### config.mk
export PLATFORM = ihp-sg13g2
export DESIGN_NAME = serial_boot_bridge
export DESIGN_NICKNAME = d
export VERILOG_FILES = /design/src/rtl/serial_boot_bridge.sv
export SDC_FILE = /design/constraint.sdc
export NUM_CORES = 1
export LEC_CHECK = 0
export CAP_MARGIN = 20
export CORE_ASPECT_RATIO = 2
export CORE_MARGIN = 24
export CORE_UTILIZATION = 47
export DETAILED_ROUTE_END_ITERATION = 12
export DONT_BUFFER_PORTS = 1
export GPL_ROUTABILITY_DRIVEN = 0
export PLACE_DENSITY = 0.71
export REMOVE_ABC_BUFFERS = 1
export SLEW_MARGIN = 20
export SYNTH_ARGS = -nofsm -noshare
export SYNTH_HDL_FRONTEND = slang
export SYNTH_SLANG_ARGS = --single-unit
### constraint.sdc
create_clock -name clk -period 6.1 [get_ports clk]
set_input_delay 0.61 -clock clk [delete_from_list [all_inputs] [get_ports clk]]
set_output_delay 0.61 -clock clk [all_outputs]
set_load 0.05 [all_outputs]
### src/rtl/serial_boot_bridge.sv
// serial_boot_bridge: serial boot loader plus CPU store-address serialiser.
//   RX side : bits on ser_in (qualified by rx_en, MSB first) are assembled into
//             bytes and written to instruction memory at a linearly increasing
//             load address. After LOAD_WORDS*DW/8 bytes the CPU owns imem
//             (boot_done) and imem_addr follows cpu_pc.
//   TX side : after boot, CPU store addresses are queued in a FIFO and sent
//             MSB first on tx_ser_out whenever tx_en allows.
// Optional feature: define TX_PARITY_EN to append an even-parity bit per frame.
// Ports:
//   clk, rst (async, active-high)
//   rx_en, ser_in                 : serial load input
//   cpu_pc                        : CPU fetch address (drives imem_addr after boot)
//   cpu_dmem_we, cpu_dmem_addr    : CPU store strobe / address
//   tx_en                         : TX serialiser may advance
//   imem_we, imem_wdata, imem_addr: instruction-memory byte write port
//   boot_done                     : sticky, load finished
//   tx_ser_out, tx_valid          : serial store-address stream
//   tx_ovf                        : sticky, a store was dropped on a full FIFO
module serial_boot_bridge #(
  parameter int unsigned DW         = 32,
  parameter int unsigned AW         = 32,
  parameter int unsigned LOAD_WORDS = 16,
  parameter int unsigned FIFO_DEPTH = 4
) (
  input  logic          clk,
  input  logic          rst,
  input  logic          rx_en,
  input  logic          ser_in,
  input  logic [AW-1:0] cpu_pc,
  input  logic          cpu_dmem_we,
  input  logic [AW-1:0] cpu_dmem_addr,
  input  logic          tx_en,
  output logic          imem_we,
  output logic [7:0]    imem_wdata,
  output logic [AW-1:0] imem_addr,
  output logic          boot_done,
  output logic          tx_ser_out,
  output logic          tx_valid,
  output logic          tx_ovf
);

  localparam int unsigned LOAD_BYTES = LOAD_WORDS * DW / 8;
  localparam int unsigned PW         = (FIFO_DEPTH > 1) ? $clog2(FIFO_DEPTH) : 1;
  localparam int unsigned CNTW       = PW + 1;
  localparam int unsigned BW         = (AW > 1) ? $clog2(AW) : 1;

  typedef enum logic {SHIFT, DONE} rx_state_t;

`ifdef TX_PARITY_EN
  typedef enum logic [1:0] {TX_IDLE, TX_SHIFT, TX_PAR} tx_state_t;
`else
  typedef enum logic [1:0] {TX_IDLE, TX_SHIFT} tx_state_t;
`endif

  rx_state_t       rx_state;
  logic [7:0]      rx_byte;
  logic [2:0]      bit_cnt;
  logic [AW-1:0]   load_addr;

  tx_state_t       tx_state;
  logic [AW-1:0]   tx_shreg;
  logic [BW-1:0]   tx_cnt;
`ifdef TX_PARITY_EN
  logic            tx_par;
`endif

  logic [AW-1:0]   fifo_mem [FIFO_DEPTH];
  logic [PW-1:0]   wr_ptr;
  logic [PW-1:0]   rd_ptr;
  logic [CNTW-1:0] fifo_cnt;

  logic            fifo_full_c;
  logic            fifo_empty_c;
  logic            push_req_c;
  logic            push_c;
  logic            pop_c;
  logic [AW-1:0]   fifo_head_c;

  // imem is owned by the loader until boot completes, then by the CPU fetch path
  assign imem_addr = boot_done ? cpu_pc : load_addr;

  // RX loader: byte assembly, write strobe, load address and boot handover
  always_ff @(posedge clk or posedge rst) begin
    if (rst) begin
      rx_state   <= SHIFT;
      rx_byte    <= '0;
      bit_cnt    <= '0;
      load_addr  <= '0;
      imem_we    <= 1'b0;
      imem_wdata <= '0;
      boot_done  <= 1'b0;
    end else begin
      imem_we <= 1'b0;
      case (rx_state)
        SHIFT: begin
          // shifting keeps running during the write cycle so no bit is lost
          if (rx_en) begin
            rx_byte <= {rx_byte[6:0], ser_in};
            bit_cnt <= bit_cnt + 3'd1;
            if (bit_cnt == 3'd7) begin
              imem_we    <= 1'b1;
              imem_wdata <= {rx_byte[6:0], ser_in};
            end
          end
          // address advances after the write; the final write hands over imem
          if (imem_we) begin
            if (load_addr == AW'(LOAD_BYTES - 1)) begin
              rx_state  <= DONE;
              boot_done <= 1'b1;
            end else begin
              load_addr <= load_addr + AW'(1);
            end
          end
        end
        DONE:    boot_done <= 1'b1;
        default: rx_state  <= SHIFT;
      endcase
    end
  end

  // FIFO control; a full FIFO still accepts a push when the TX side pops
  assign fifo_full_c  = (fifo_cnt == CNTW'(FIFO_DEPTH));
  assign fifo_empty_c = (fifo_cnt == '0);
  assign fifo_head_c  = fifo_mem[rd_ptr];
  assign pop_c        = (tx_state == TX_IDLE) && tx_en && !fifo_empty_c;
  assign push_req_c   = boot_done && cpu_dmem_we;
  assign push_c       = push_req_c && (!fifo_full_c || pop_c);

  // FIFO storage (no reset needed; occupancy is tracked by the counters)
  always_ff @(posedge clk) begin
    if (push_c) fifo_mem[wr_ptr] <= cpu_dmem_addr;
  end

  // FIFO pointers, occupancy and sticky overflow
  always_ff @(posedge clk or posedge rst) begin
    if (rst) begin
      wr_ptr   <= '0;
      rd_ptr   <= '0;
      fifo_cnt <= '0;
      tx_ovf   <= 1'b0;
    end else begin
      if (push_c)
        wr_ptr <= (wr_ptr == PW'(FIFO_DEPTH - 1)) ? '0 : wr_ptr + PW'(1);
      if (pop_c)
        rd_ptr <= (rd_ptr == PW'(FIFO_DEPTH - 1)) ? '0 : rd_ptr + PW'(1);
      case ({push_c, pop_c})
        2'b10:   fifo_cnt <= fifo_cnt + CNTW'(1);
        2'b01:   fifo_cnt <= fifo_cnt - CNTW'(1);
        default: fifo_cnt <= fifo_cnt;
      endcase
      if (push_req_c && !push_c) tx_ovf <= 1'b1;
    end
  end

  // TX serialiser FSM; every transition, including the pop, waits for tx_en
  always_ff @(posedge clk or posedge rst) begin
    if (rst) begin
      tx_state <= TX_IDLE;
      tx_shreg <= '0;
      tx_cnt   <= '0;
`ifdef TX_PARITY_EN
      tx_par   <= 1'b0;
`endif
    end else begin
      case (tx_state)
        TX_IDLE: begin
          if (pop_c) begin
            tx_shreg <= fifo_head_c;
            tx_cnt   <= '0;
`ifdef TX_PARITY_EN
            tx_par   <= ^fifo_head_c;
`endif
            tx_state <= TX_SHIFT;
          end
        end
        TX_SHIFT: begin
          if (tx_en) begin
            tx_shreg <= tx_shreg << 1;
            if (tx_cnt == BW'(AW - 1)) begin
`ifdef TX_PARITY_EN
              tx_state <= TX_PAR;
`else
              tx_state <= TX_IDLE;
`endif
            end else begin
              tx_cnt <= tx_cnt + BW'(1);
            end
          end
        end
`ifdef TX_PARITY_EN
        TX_PAR: begin
          if (tx_en) tx_state <= TX_IDLE;
        end
`endif
        default: tx_state <= TX_IDLE;
      endcase
    end
  end

  // TX line: a bit is presented in the same cycle tx_en grants it
  always_comb begin
    tx_valid   = 1'b0;
    tx_ser_out = 1'b0;
    case (tx_state)
      TX_SHIFT: begin
        tx_valid   = tx_en;
        tx_ser_out = tx_en & tx_shreg[AW-1];
      end
`ifdef TX_PARITY_EN
      TX_PAR: begin
        tx_valid   = tx_en;
        tx_ser_out = tx_en & tx_par;
      end
`endif
      default: ;
    endcase
  end

endmodule

; ---- Word level (Yosys, flattened, before mapping)
; Memories as Yosys holds them, arrays and structs flattened.
; Index checks and enable logic that the tools add are counted.
[word_totals]
regBits = 100
output_inout_bits = 45
memories = 1
word_cells = 88
ram_bits = 128
[memory_table]
columns = name, depth, word_bits, read_ports, rd_clocked_by_memory_dff, wr, line_no
row1 = fifo_mem, 4, 32, 1, 0, 1, 67  ; logic [AW-1:0] fifo_mem [FIFO_DEPTH];
[op_classes]
addsub = 7
n_eq_ne = 15
n_mux = 28
n_bitwise = 3
n_reduce_logical = 20
[ops]
columns = op, count
row1 = $mux 32, 3
row2 = $pmux 32 s2, 1
row3 = $add 32x1->32 const B, 1
row4 = $eq 32x6->1 const B, 1
row5 = $mux 5, 3
row6 = $mux 1, 12
row7 = $ne 2x2->1 const B, 6
row8 = $reduce_and 3->1, 4
row9 = $mux 2, 5
row10 = $pmux 5 s2, 1
row11 = $add 3x1->3 const B, 2
row12 = $eq 2x2->1 const B, 3
row13 = $eq 3x3->1 const B, 2
row14 = $pmux 3 s2, 1
row15 = $add 5x1->5 const B, 1
row16 = $eq 5x5->1 const B, 1
row17 = $logic_and 1x1->1, 5
row18 = $add 2x1->2 const B, 2
row19 = $eq 2x1->1 const B, 2
row20 = $pmux 2 s2, 1
row21 = $reduce_and 2->1, 2
row22 = $reduce_and 4->1, 1
row23 = $reduce_bool 2->1, 2
row24 = $logic_not 1->1, 3
row25 = 7 further kinds, 8

; ---- Longest topological paths before layout
; Gate-level depths: netlist of the first run.
[logic_depth]
depth_word = 7
depth_mapped = 8
depth_no_buf = 5

; ---- Worst setup path before layout of the first run
; Ideal clock, no wire load.
[synth_timing]
path_type = input to output
start = input tx_en
end = output tx_ser_out
path_buffers = 0
slack_ps = 4378
path_stages = 2
required_time_ps = 5490
arrival_ps = 1112
path_cell_list = and2_1 and2_1
[synth_between]
elab_chain_len = 2
[synth_lines]
columns = element, line_no
row1 = from (decl), 32  ; input logic tx_en,
row2 = $and 1x1->1, 207  ; tx_ser_out = tx_en & tx_shreg[AW-1];
row3 = $mux 1, 204  ; case (tx_state)
row4 = to (decl), 37  ; output logic tx_ser_out,
; Every way passes these cells.

; ---- Final worst setup path of the first run
[layout_timing]
start = input tx_en
end = memory fifo_mem[0][16]
[layout_between]
elab_chain_len = 6
[layout_lines]
columns = element, line_no
row1 = $logic_and 1x1->1 (2 in a row), 125  ; assign pop_c = (tx_state == TX_IDLE) && tx_en && !fifo_empty_c;
row2 = $logic_or 1x1->1, 127  ; assign push_c = push_req_c && (!fifo_full_c || pop_c);
row3 = $logic_and 1x1->1, 127
row4 = $mux 1, 131  ; if (push_c) fifo_mem[wr_ptr] <= cpu_dmem_addr;
row5 = $mux 1 (implied by the code), 131
row6 = to (decl), 67
; Every way passes these cells.

==> impl_metrics.env, run 1 <==
export IMPL_seqCellArea_um2=11120
export IMPL_timing_rr_start="tx_state[0]$_DFFE_PP0P_"
export IMPL_r2r_cells=8
export IMPL_cts_buffer_depth=3
export IMPL_leakagePower_nw=1265
export IMPL_drt_total_wl_um=30530
export IMPL_rsz0062_at_grt="false"
export IMPL_yosys_warnings=1
export IMPL_grt_ovfl_total=0
export IMPL_first_global_vias=6377
export IMPL_comb_power_share_pct=11.4
export IMPL_fp_coreArea_um2=39740
export IMPL_setup_viol_count_final=0
export IMPL_finalSetupTns_ns=0
export IMPL_irDropWorstVdd_v=0.002432
export IMPL_slew_viol_final=0
export IMPL_relSlewSlack_pct=78.06
export IMPL_p_int_mw=3.457
export IMPL_metal4WireLength_um=590
export IMPL_endpoint_kind="flip-flop"
export IMPL_drc=0
export IMPL_cp_startpoint="tx_en"
export IMPL_layout_commonest_cell="dfrbpq_1"
export IMPL_dpl_hpwl_um=23370
export IMPL_outcome="finished, final reports clean"
export IMPL_cts_buffers=38
export IMPL_drt_iter0_markers=248
export IMPL_hold_class="reg2reg"
export IMPL_cts_resized=0
export IMPL_antenna_found_initial=0
export IMPL_path_max_fanout=8
export IMPL_die_h_um=332.9
export IMPL_reg2reg_slack_ns=4.12
export IMPL_drv_cap=0
export IMPL_route_metal3_wl_um=12890
export IMPL_post_place_ws_ns=3.780
export IMPL_cts_hold_buf=0
export IMPL_wl_metal2_um=17040
export IMPL_r2r_end="fifo_mem[0][16]$_DFFE_PP_"
export IMPL_cts_setup_buffers=0
export IMPL_tapCellCount=0
export IMPL_final_nets=1043
export IMPL_vias_per_cell=6.269
export IMPL_multi_input_area_um2=7243
export IMPL_finalCritPeriodShare_pct=33.43
export IMPL_synthDistinctLibCells=36
export IMPL_clkSlewWorstSetupHoldPaths_ns=0.02
export IMPL_ios=115
export IMPL_fill_cells=2039
export IMPL_pwr_share_seq_pct=54.0
export IMPL_htreeDepth=3
export IMPL_final_cell_mix="dfrbpq_1, mux2_1, tiehi, buf_1, nand2_1"
export IMPL_yosysSeqAreaShare_pct=58.32
export IMPL_start_util_pct=47.98
export IMPL_arrival_ns=2.17
export IMPL_tightestPinTransition_ns=0.5501
export IMPL_num_vias=6112
export IMPL_sw_frac_of_total_pct=17.63
export IMPL_avgRoutedWirePerCell_um=31.31
export IMPL_num_rows=74
export IMPL_ys_flop_type="dfrbpq_1"
export IMPL_net_switching_power_mw=0.7403
export IMPL_layout_drive_gt1_share_pct=5.333
export IMPL_ys_ff_latch=227
export IMPL_path_class="in2reg"
export IMPL_avgSynthCellArea_um2=24.02
export IMPL_firstDrtPassIters=4
export IMPL_finClkSkew_ns=0.003312
export IMPL_die_area_um2=63390
export IMPL_cts_sinks=227
export IMPL_synth_cells=794
export IMPL_worst_ep_required_time_ns=6.23
export IMPL_layout_setup_ws_ns=4.061
export IMPL_area_growth_pct=14.09
export IMPL_postRouteAntennaNets=0
export IMPL_fanout_violations=0
export IMPL_tritoncts="built"
export IMPL_clock_fmax_mhz=490.4
export IMPL_p_per_area_nw_per_um2=193.0
export IMPL_port_buffers=0
export IMPL_post_route_util_pct=54.74
export IMPL_start_kind="input port"
export IMPL_worstSkewPairLatency_ns=0.25
export IMPL_grt_first_pass_wirelength_um=46500
export IMPL_layout_min_cycle_time_ns=2.039
export IMPL_grt_max_degree=9
export IMPL_antenna_cells=0
export IMPL_cts_root_buf="buf_16"
export IMPL_hold_viol=0
export IMPL_die_w_um=190.4
export IMPL_worstSetupEndpoint="fifo_mem[0][16]$_DFFE_PP_"
export IMPL_syn_area_um2=19070
export IMPL_power_mw=4.198
export IMPL_clock_power_share_pct=34.6
export IMPL_grtUsageTotal_pct=6.424
-- logic make-up (layout without fill, tap and decap cells) --
kind of cell | after synthesis | after routing | share of synthesized area [%]
AO/OA/AOI/OAI | 81 | 81 | 3.882
flip-flops | 227 | 227 | 58.32
multiplexers | 206 | 206 | 22.96
XOR/XNOR | 38 | 38 | 2.892
other | 1 | 128 | 0.03806
AND/OR/NAND/NOR | 173 | 173 | 8.249
buffers and inverters | 68 | 122 | 3.663
-- metrics by stage --
stage	instances	area, um2	hold WS [ns]
6_report	975	21760	0.2809
5_1_grt	975	21760	0.2955
4_1_cts	975	21760	0.2813
3_5_place_dp	933	19850	0.2789
3_3_place_gp	933	19850	0.2718
2_1_floorplan	865	19360	0.2605
-- cells in the mapped netlist, drive strengths merged, types with 15 or more instances --
library cell	number	share of area, %
dfrbpq	227	58
nand3	17	0.81
xnor2	23	1.8
xor2	15	1.1
nor2	19	0.72
nand2	49	1.9
buf	56	3.3
mux2	174	17
a21oi	40	1.9
nor2b	35	1.7
o21ai	39	1.9
mux4	32	6.4
-- layer usage --
metal	global-route usage (%)	share of wire, %
Metal5	0	0
Metal4	0	1.9
Metal3	9.352	42
Metal2	17.15	56
-- how the worst min path moves through the flow --
| stage | from | to | slack (ns) | depth (start not counted) |
|---|---|---|---|---|
| 2_1_floorplan | bit_cnt[2]$_DFFE_PP0P_ | bit_cnt[2]$_DFFE_PP0P_ | 0.26 | 1 |
| 3_3_place_gp | tx_shreg[17]$_DFFE_PP0P_ | tx_shreg[17]$_DFFE_PP0P_ | 0.27 | 2 |
| 3_5_place_dp | bit_cnt[2]$_DFFE_PP0P_ | bit_cnt[2]$_DFFE_PP0P_ | 0.28 | 1 |
| 4_1_cts | bit_cnt[1]$_DFFE_PP0P_ | bit_cnt[1]$_DFFE_PP0P_ | 0.28 | 1 |
| 5_1_grt | tx_shreg[7]$_DFFE_PP0P_ | tx_shreg[7]$_DFFE_PP0P_ | 0.30 | 2 |
| 6_report | bit_cnt[1]$_DFFE_PP0P_ | bit_cnt[1]$_DFFE_PP0P_ | 0.28 | 1 |
-- power by group through the flow --
stage	logic [mW]	clock network, mW	registers, mW
after CTS	0.482	1.47	2.27
after floorplan	0.376	0	2.33
after detailed placement	0.481	0	2.29
final	0.478	1.45	2.27
after global routing	0.511	1.53	2.28
after global placement	0.478	0	2.28
-- area by class of cell --
type                            instances  share of cell area (%)
Tie cell                              128                   4.270
Timing Repair Buffer                   68                   2.268
Inverter                               12                  0.3002
Multi-Input combinational cell        498                   33.29
Clock buffer                           42                   8.757
Sequential cell                       227                   51.11
-- registers in the layout (all words and copies together) (netlist names) --
signal,flops
bit_cnt,3
boot_done,1
fifo_cnt,3
fifo_mem,128
imem_wdata,8
imem_we,1
load_addr,32
rd_ptr,2
rx_byte,7
rx_state,1
tx_cnt,5
tx_ovf,1
tx_shreg,32
tx_state,1
wr_ptr,2
-- worst max-delay path: stages --
cell	delay (ns)
nand2b_1	0.09
nand3_1	0.12
nand2_2	0.11
nor3_2	0.27
buf_1	0.26
buf_1	0.22
buf_1	0.27
mux2_1	0.21
Power figures use the tool's default switching activity.
==> run 2: changes to the inputs <==
--- a/config.mk
+++ b/config.mk
@@ -12,7 +12,7 @@
 export DETAILED_ROUTE_END_ITERATION = 12
 export DONT_BUFFER_PORTS = 1
 export GPL_ROUTABILITY_DRIVEN = 0
-export PLACE_DENSITY = 0.71
+export PLACE_DENSITY = 0.73
 export REMOVE_ABC_BUFFERS = 1
 export SLEW_MARGIN = 20
 export SYNTH_ARGS = -nofsm -noshare
==> constraint.sdc (replaced) <==
create_clock -name clk -period 1.8 [get_ports clk]
set_input_delay 0.18 -clock clk [delete_from_list [all_inputs] [get_ports clk]]
set_output_delay 0.18 -clock clk [all_outputs]
set_load 0.05 [all_outputs]
==> run 2 against run 1 <==
Compared with the run above: clock power grew to 3.4 times the previous value; first-iteration DRC count is 5.6% lower; sequential cell count stayed put; die area stayed put; critical path depth is 3 lower; core utilization is 0.34 points higher; combinational power grew to 3.5 times the previous value; sequential share of layout area is 0.31 points lower; clock skew is 0.0017 ns higher; setup slack worse by 3.9 ns; highest routed layer unchanged.
==> impl_metrics.env, run 2 (same netlist as run 1, synthesis figures left out) <==
export IMPL_layout_setup_ws_ns=0.1423
export IMPL_antenna_found_initial=0
export IMPL_cts_hold_buf=0
export IMPL_largestRegisters="fifo_mem (128), load_addr (32), tx_shreg (32)"
export IMPL_layout_min_cycle_time_ns=1.658
export IMPL_finalNonFillerCells=991
export IMPL_hold_class="in2reg"
export IMPL_num_vias=6127
export IMPL_wl_metal2_um=16690
export IMPL_grt_ovfl_total=0
export IMPL_antenna_cells=0
export IMPL_drt_total_wl_um=30500
export IMPL_drt_iter0_markers=234
export IMPL_slew_viol_final=0
export IMPL_rsz0062_at_grt="false"
export IMPL_cts_sinks=227
export IMPL_finalCritPeriodShare_pct=92.10
export IMPL_cts_resized=0
export IMPL_worstSkewPairLatency_ns=0.25
export IMPL_final_cell_mix="dfrbpq_1, mux2_1, tiehi, buf_1, nand2_1"
export IMPL_clkSlewWorstSetupHoldPaths_ns=0.02
export IMPL_post_route_util_pct=55.08
export IMPL_path_max_fanout=8
export IMPL_clock_power_share_pct=34.5
export IMPL_layout_commonest_cell="dfrbpq_1"
export IMPL_comb_power_share_pct=11.6
export IMPL_final_nets=1059
export IMPL_metal4WireLength_um=723
export IMPL_p_per_area_nw_per_um2=650.5
export IMPL_cts_setup_buffers=0
export IMPL_vias_per_cell=6.183
export IMPL_htreeDepth=3
export IMPL_fanout_violations=0
export IMPL_worst_path_most_repeated_cell="buf_1"
export IMPL_net_switching_power_mw=2.518
export IMPL_die_w_um=190.4
export IMPL_sw_frac_of_total_pct=17.68
export IMPL_drv_cap=0
export IMPL_port_buffers=0
export IMPL_dpl_hpwl_um=23450
export IMPL_crit_chain="buf_1, buf_1, nand2_1, o21ai_1, buf_1"
export IMPL_outcome="finished, final reports clean"
export IMPL_start_kind="flip-flop"
export IMPL_ios=115
export IMPL_dp_cells=949
export IMPL_die_h_um=332.9
export IMPL_tapCellCount=0
export IMPL_irDropWorstVdd_v=0.009556
export IMPL_cts_root_buf="buf_16"
export IMPL_path_class="reg2out"
export IMPL_postRouteAntennaNets=0
export IMPL_start_util_pct=47.98
export IMPL_leakagePower_nw=1265
export IMPL_finalSetupTns_ns=0
export IMPL_fp_coreArea_um2=39740
export IMPL_worst_ep_required_time_ns=1.62
export IMPL_fill_cells=2000
export IMPL_hold_viol=0
export IMPL_largest_register="fifo_mem"
export IMPL_tightestPinTransition_ns=0.5469
export IMPL_grt_max_degree=9
export IMPL_setup_viol_count_final=0
export IMPL_num_rows=74
export IMPL_area_growth_pct=14.80
export IMPL_grt_first_pass_wirelength_um=46780
export IMPL_post_place_ws_ns=0.2709
export IMPL_avgRoutedWirePerCell_um=30.78
export IMPL_seqCellArea_um2=11120
export IMPL_worst_path_max_delay_cell="buf_1"
export IMPL_firstDrtPassIters=4
export IMPL_multi_input_area_um2=7243
export IMPL_route_metal3_wl_um=13090
export IMPL_cpPeakStageDelay_ns=0.35
export IMPL_pwr_share_seq_pct=53.8
export IMPL_die_area_um2=63390
export IMPL_tritoncts="built"
export IMPL_drc=0
export IMPL_layout_drive_gt1_share_pct=6.256
export IMPL_endpoint_kind="primary output"
export IMPL_largest_reg_flops=128
export IMPL_arrival_ns=1.48
export IMPL_relSlewSlack_pct=78.19
export IMPL_cts_buffers=38
export IMPL_cts_buffer_depth=3
export IMPL_grtUsageTotal_pct=6.432
export IMPL_p_int_mw=11.72
export IMPL_clock_fmax_mhz=603.2
export IMPL_power_mw=14.24
export IMPL_first_global_vias=6468
export IMPL_finClkSkew_ns=0.004969
==> run 2: cell count changes in the layout (fill, tap and decap cells not counted), sizes merged <==
| cell | before | now |
|---|---|---|
| buf | 110 | 126 |
==> run 2: critical path, delay by kind of cell, from the launching register on <==
kind / cells / cell delay, ns
buf+inv: 3 / 0.84
simple gates: 1 / 0.08
flops: 1 / 0.26
compound gates: 1 / 0.05
==> run 2: stage by stage <==
stage,cell area [um2],hold slack [ns]
after floorplan,19360,0.2605
after detailed placement,19990,0.2768
after global placement,19990,0.2714
after global routing,21890,0.01244
final,21890,0.05803
after CTS,21890,0.02515
==> run 2: layer usage <==
layer | global-route usage, % | part of all wire, % | up-vias
Metal5 | 0 | 0 | -
Metal4 | 0.04851 | 2.4 | 0
Metal3 | 9.510 | 43 | 61
Metal2 | 16.94 | 55 | 2760
Metal1 | - | - | 3306
==> run 2: final timing paths <==
check | startpoint | end | slack, ns | cells after the start
worst max register to register | fifo_cnt[0]$_DFFE_PP0P_ | fifo_mem[3][24]$_DFFE_PP_ | 0.29 | 6
worst min register to register | bit_cnt[2]$_DFFE_PP0P_ | bit_cnt[2]$_DFFE_PP0P_ | 0.28 | 1
min in group asynchronous | rst | imem_wdata[7]$_DFFE_PP0P_ | 0.22 | 1
worst min-delay path | cpu_dmem_addr[9] | fifo_mem[1][9]$_DFFE_PP_ | 0.06 | 1
max in group asynchronous | rst | tx_shreg[20]$_DFFE_PP0P_ | 1.05 | 3
worst max-delay path | boot_done$_DFFE_PP0P_ | imem_addr[15] | 0.14 | 5
==> run 2: final cells by class <==
type                       instances  area share, %
clock buffer                      42          8.703
inverter                          12         0.2984
multi-input combinational        498          33.09
timing repair buffer              84          2.868
sequential                       227          50.80
tie                              128          4.244
==> run 2: power groups by stage <==
stage / Combinational, mW / Clock, mW / Sequential (mW)
final: 1.66 / 4.92 / 7.67
after CTS: 1.67 / 4.98 / 7.68
after global placement: 1.65 / 0 / 7.72
after detailed placement: 1.67 / 0 / 7.73
after global routing: 1.76 / 5.16 / 7.72
after floorplan: 1.27 / 0 / 7.89
==> run 3: changes to the inputs <==
--- a/config.mk
+++ b/config.mk
@@ -9,10 +9,12 @@
 export CORE_ASPECT_RATIO = 2
 export CORE_MARGIN = 24
 export CORE_UTILIZATION = 47
+export CTS_CLUSTER_DIAMETER = 80
 export DETAILED_ROUTE_END_ITERATION = 12
 export DONT_BUFFER_PORTS = 1
 export GPL_ROUTABILITY_DRIVEN = 0
-export PLACE_DENSITY = 0.73
+export HOLD_SLACK_MARGIN = 0.12
+export PLACE_DENSITY = 0.64
 export REMOVE_ABC_BUFFERS = 1
 export SLEW_MARGIN = 20
 export SYNTH_ARGS = -nofsm -noshare
==> run 3 against run 2 <==
Compared with the run above: clock skew fell by 0.0013 ns; register-to-register slack got worse by 0.02 ns; sequential power barely moved; critical endpoint is now imem_addr[23]; largest cell class unchanged; largest power group unchanged.
==> impl_metrics.env, run 3 (same netlist as run 1, synthesis figures left out) <==
export IMPL_antenna_found_initial=0
export IMPL_antenna_cells=0
export IMPL_outcome="finished, final reports clean"
export IMPL_layout_min_cycle_time_ns=1.567
export IMPL_grt_first_pass_wirelength_um=48410
export IMPL_dr_max_layer_used="Metal4"
export IMPL_fill_cells=1973
export IMPL_fanout_violations=0
export IMPL_start_util_pct=47.98
export IMPL_avgRoutedWirePerCell_um=30.24
export IMPL_firstDrtPassIters=4
export IMPL_route_metal3_wl_um=13480
export IMPL_grt_max_degree=9
export IMPL_htreeDepth=3
export IMPL_worst_ep_required_time_ns=1.62
export IMPL_layout_drive_gt1_share_pct=6.537
export IMPL_largest_reg_flops=128
export IMPL_drv_cap=0
export IMPL_postRouteAntennaNets=0
export IMPL_finClkSkew_ns=0.003632
export IMPL_cts_resized=0
export IMPL_hold_viol=0
export IMPL_area_growth_pct=18.18
export IMPL_final_nets=1093
export IMPL_start_kind="flip-flop"
export IMPL_drc=0
export IMPL_tightestPinTransition_ns=0.3443
export IMPL_vias_per_cell=6.020
export IMPL_cts_buffer_depth=3
export IMPL_fp_coreArea_um2=39740
export IMPL_cts_root_buf="buf_16"
export IMPL_grt_ovfl_total=0
export IMPL_metal4WireLength_um=405
export IMPL_hold_class="in2reg"
export IMPL_path_max_fanout=8
export IMPL_cts_sinks=227
export IMPL_arrival_ns=1.39
export IMPL_p_per_area_nw_per_um2=636.3
export IMPL_tritoncts="built"
export IMPL_net_switching_power_mw=2.568
export IMPL_die_h_um=332.9
export IMPL_layout_commonest_cell="dfrbpq_1"
export IMPL_setup_viol_count_final=0
export IMPL_die_area_um2=63390
export IMPL_cts_hold_buf=35
export IMPL_drt_iter0_markers=280
export IMPL_dpl_hpwl_um=23230
export IMPL_endpoint_kind="primary output"
export IMPL_rsz0062_at_grt="false"
export IMPL_path_class="reg2out"
export IMPL_clock_power_share_pct=34.3
export IMPL_die_w_um=190.4
export IMPL_ios=115
export IMPL_finalCritPeriodShare_pct=87.08
export IMPL_irDropWorstVdd_v=0.007326
export IMPL_clkSlewWorstSetupHoldPaths_ns=0.02
export IMPL_p_int_mw=11.77
export IMPL_slew_viol_final=0
export IMPL_clock_fmax_mhz=638.0
export IMPL_drt_total_wl_um=31000
export IMPL_sw_frac_of_total_pct=17.91
export IMPL_tapCellCount=0
export IMPL_port_buffers=0
export IMPL_relSlewSlack_pct=86.27
export IMPL_final_cell_mix="dfrbpq_1, mux2_1, tiehi, buf_1, nand2_1"
export IMPL_cts_buffers=38
export IMPL_power_mw=14.34
export IMPL_grtUsageTotal_pct=6.623
export IMPL_largest_register="fifo_mem"
export IMPL_num_rows=74
export IMPL_comb_power_share_pct=12.1
export IMPL_worstSkewPairLatency_ns=0.26
export IMPL_first_global_vias=6706
export IMPL_num_vias=6171
export IMPL_largestRegisters="fifo_mem (128), load_addr (32), tx_shreg (32)"
export IMPL_wl_metal2_um=17120
export IMPL_finalSetupTns_ns=0
export IMPL_pwr_share_seq_pct=53.6
export IMPL_leakagePower_nw=1237
export IMPL_cts_setup_buffers=0
==> run 3: cell count changes in the layout (fill, tap and decap cells not counted), sizes merged <==
cell         change
buf              -1
dlygate4sd3     +35
==> run 3: cell type report <==
type	count	area, um2	share of cell area (%)
Sequential cell	227	11120	49.34
Multi-Input combinational cell	498	7243	32.14
Clock buffer	42	1905	8.453
Timing Repair Buffer	118	1274	5.652
Tie cell	128	929.0	4.122
Inverter	12	65.32	0.2898
==> run 3: path summary, 6_finish.rpt <==
kind / from / end / slack (ns) / cells after the start
max in group asynchronous: rst / wr_ptr[1]$_DFFE_PP0P_ / 1.07 / 3
hold / removal: rx_en / imem_we$_DFF_PP0_ / 0.17 / 3
setup reg to reg: fifo_cnt[0]$_DFFE_PP0P_ / fifo_mem[2][13]$_DFFE_PP_ / 0.27 / 6
hold reg to reg: bit_cnt[2]$_DFFE_PP0P_ / bit_cnt[2]$_DFFE_PP0P_ / 0.28 / 1
min in group asynchronous: rst / load_addr[3]$_DFFE_PP0P_ / 0.19 / 1
setup / recovery: boot_done$_DFFE_PP0P_ / imem_addr[23] / 0.23 / 4
==> run 3: metrics by stage <==
stage	area [um2]	instances	util [%]	setup WS (ns)	hold slack (ns)
floorplan	19360	865	-	-0.5452	0.2605
finish	22540	1025	56.71	0.2326	0.1690
global route	22540	1025	56.71	0.07348	0.1480
detailed placement	20060	948	50.47	0.2803	0.2761
CTS	22540	1025	56.71	0.1469	0.1399
global placement	20060	948	50.47	0.2948	0.2711
==> run 3: power groups by stage <==
stage          Combinational (mW)  Sequential, mW  Clock [mW]
6_report                     1.74            7.68        4.92
5_1_grt                      1.85            7.73        5.17
4_1_cts                      1.75            7.69        4.99
3_5_place_dp                 1.67            7.75           0
3_3_place_gp                 1.67            7.73           0
2_1_floorplan                1.27            7.89           0
==> run 3: layer usage <==
metal	GRT usage, %	vias up
Metal5	0	-
Metal2	17.11	2741
Metal1	-	3371
Metal4	0.04158	0
Metal3	10.06	59
==> run 3: critical path, stage by stage, from the launching register on <==
cell,delay (ns)
dfrbpq_1,0.19
buf_1,0.18
buf_1,0.19
buf_1,0.23
mux2_1,0.34
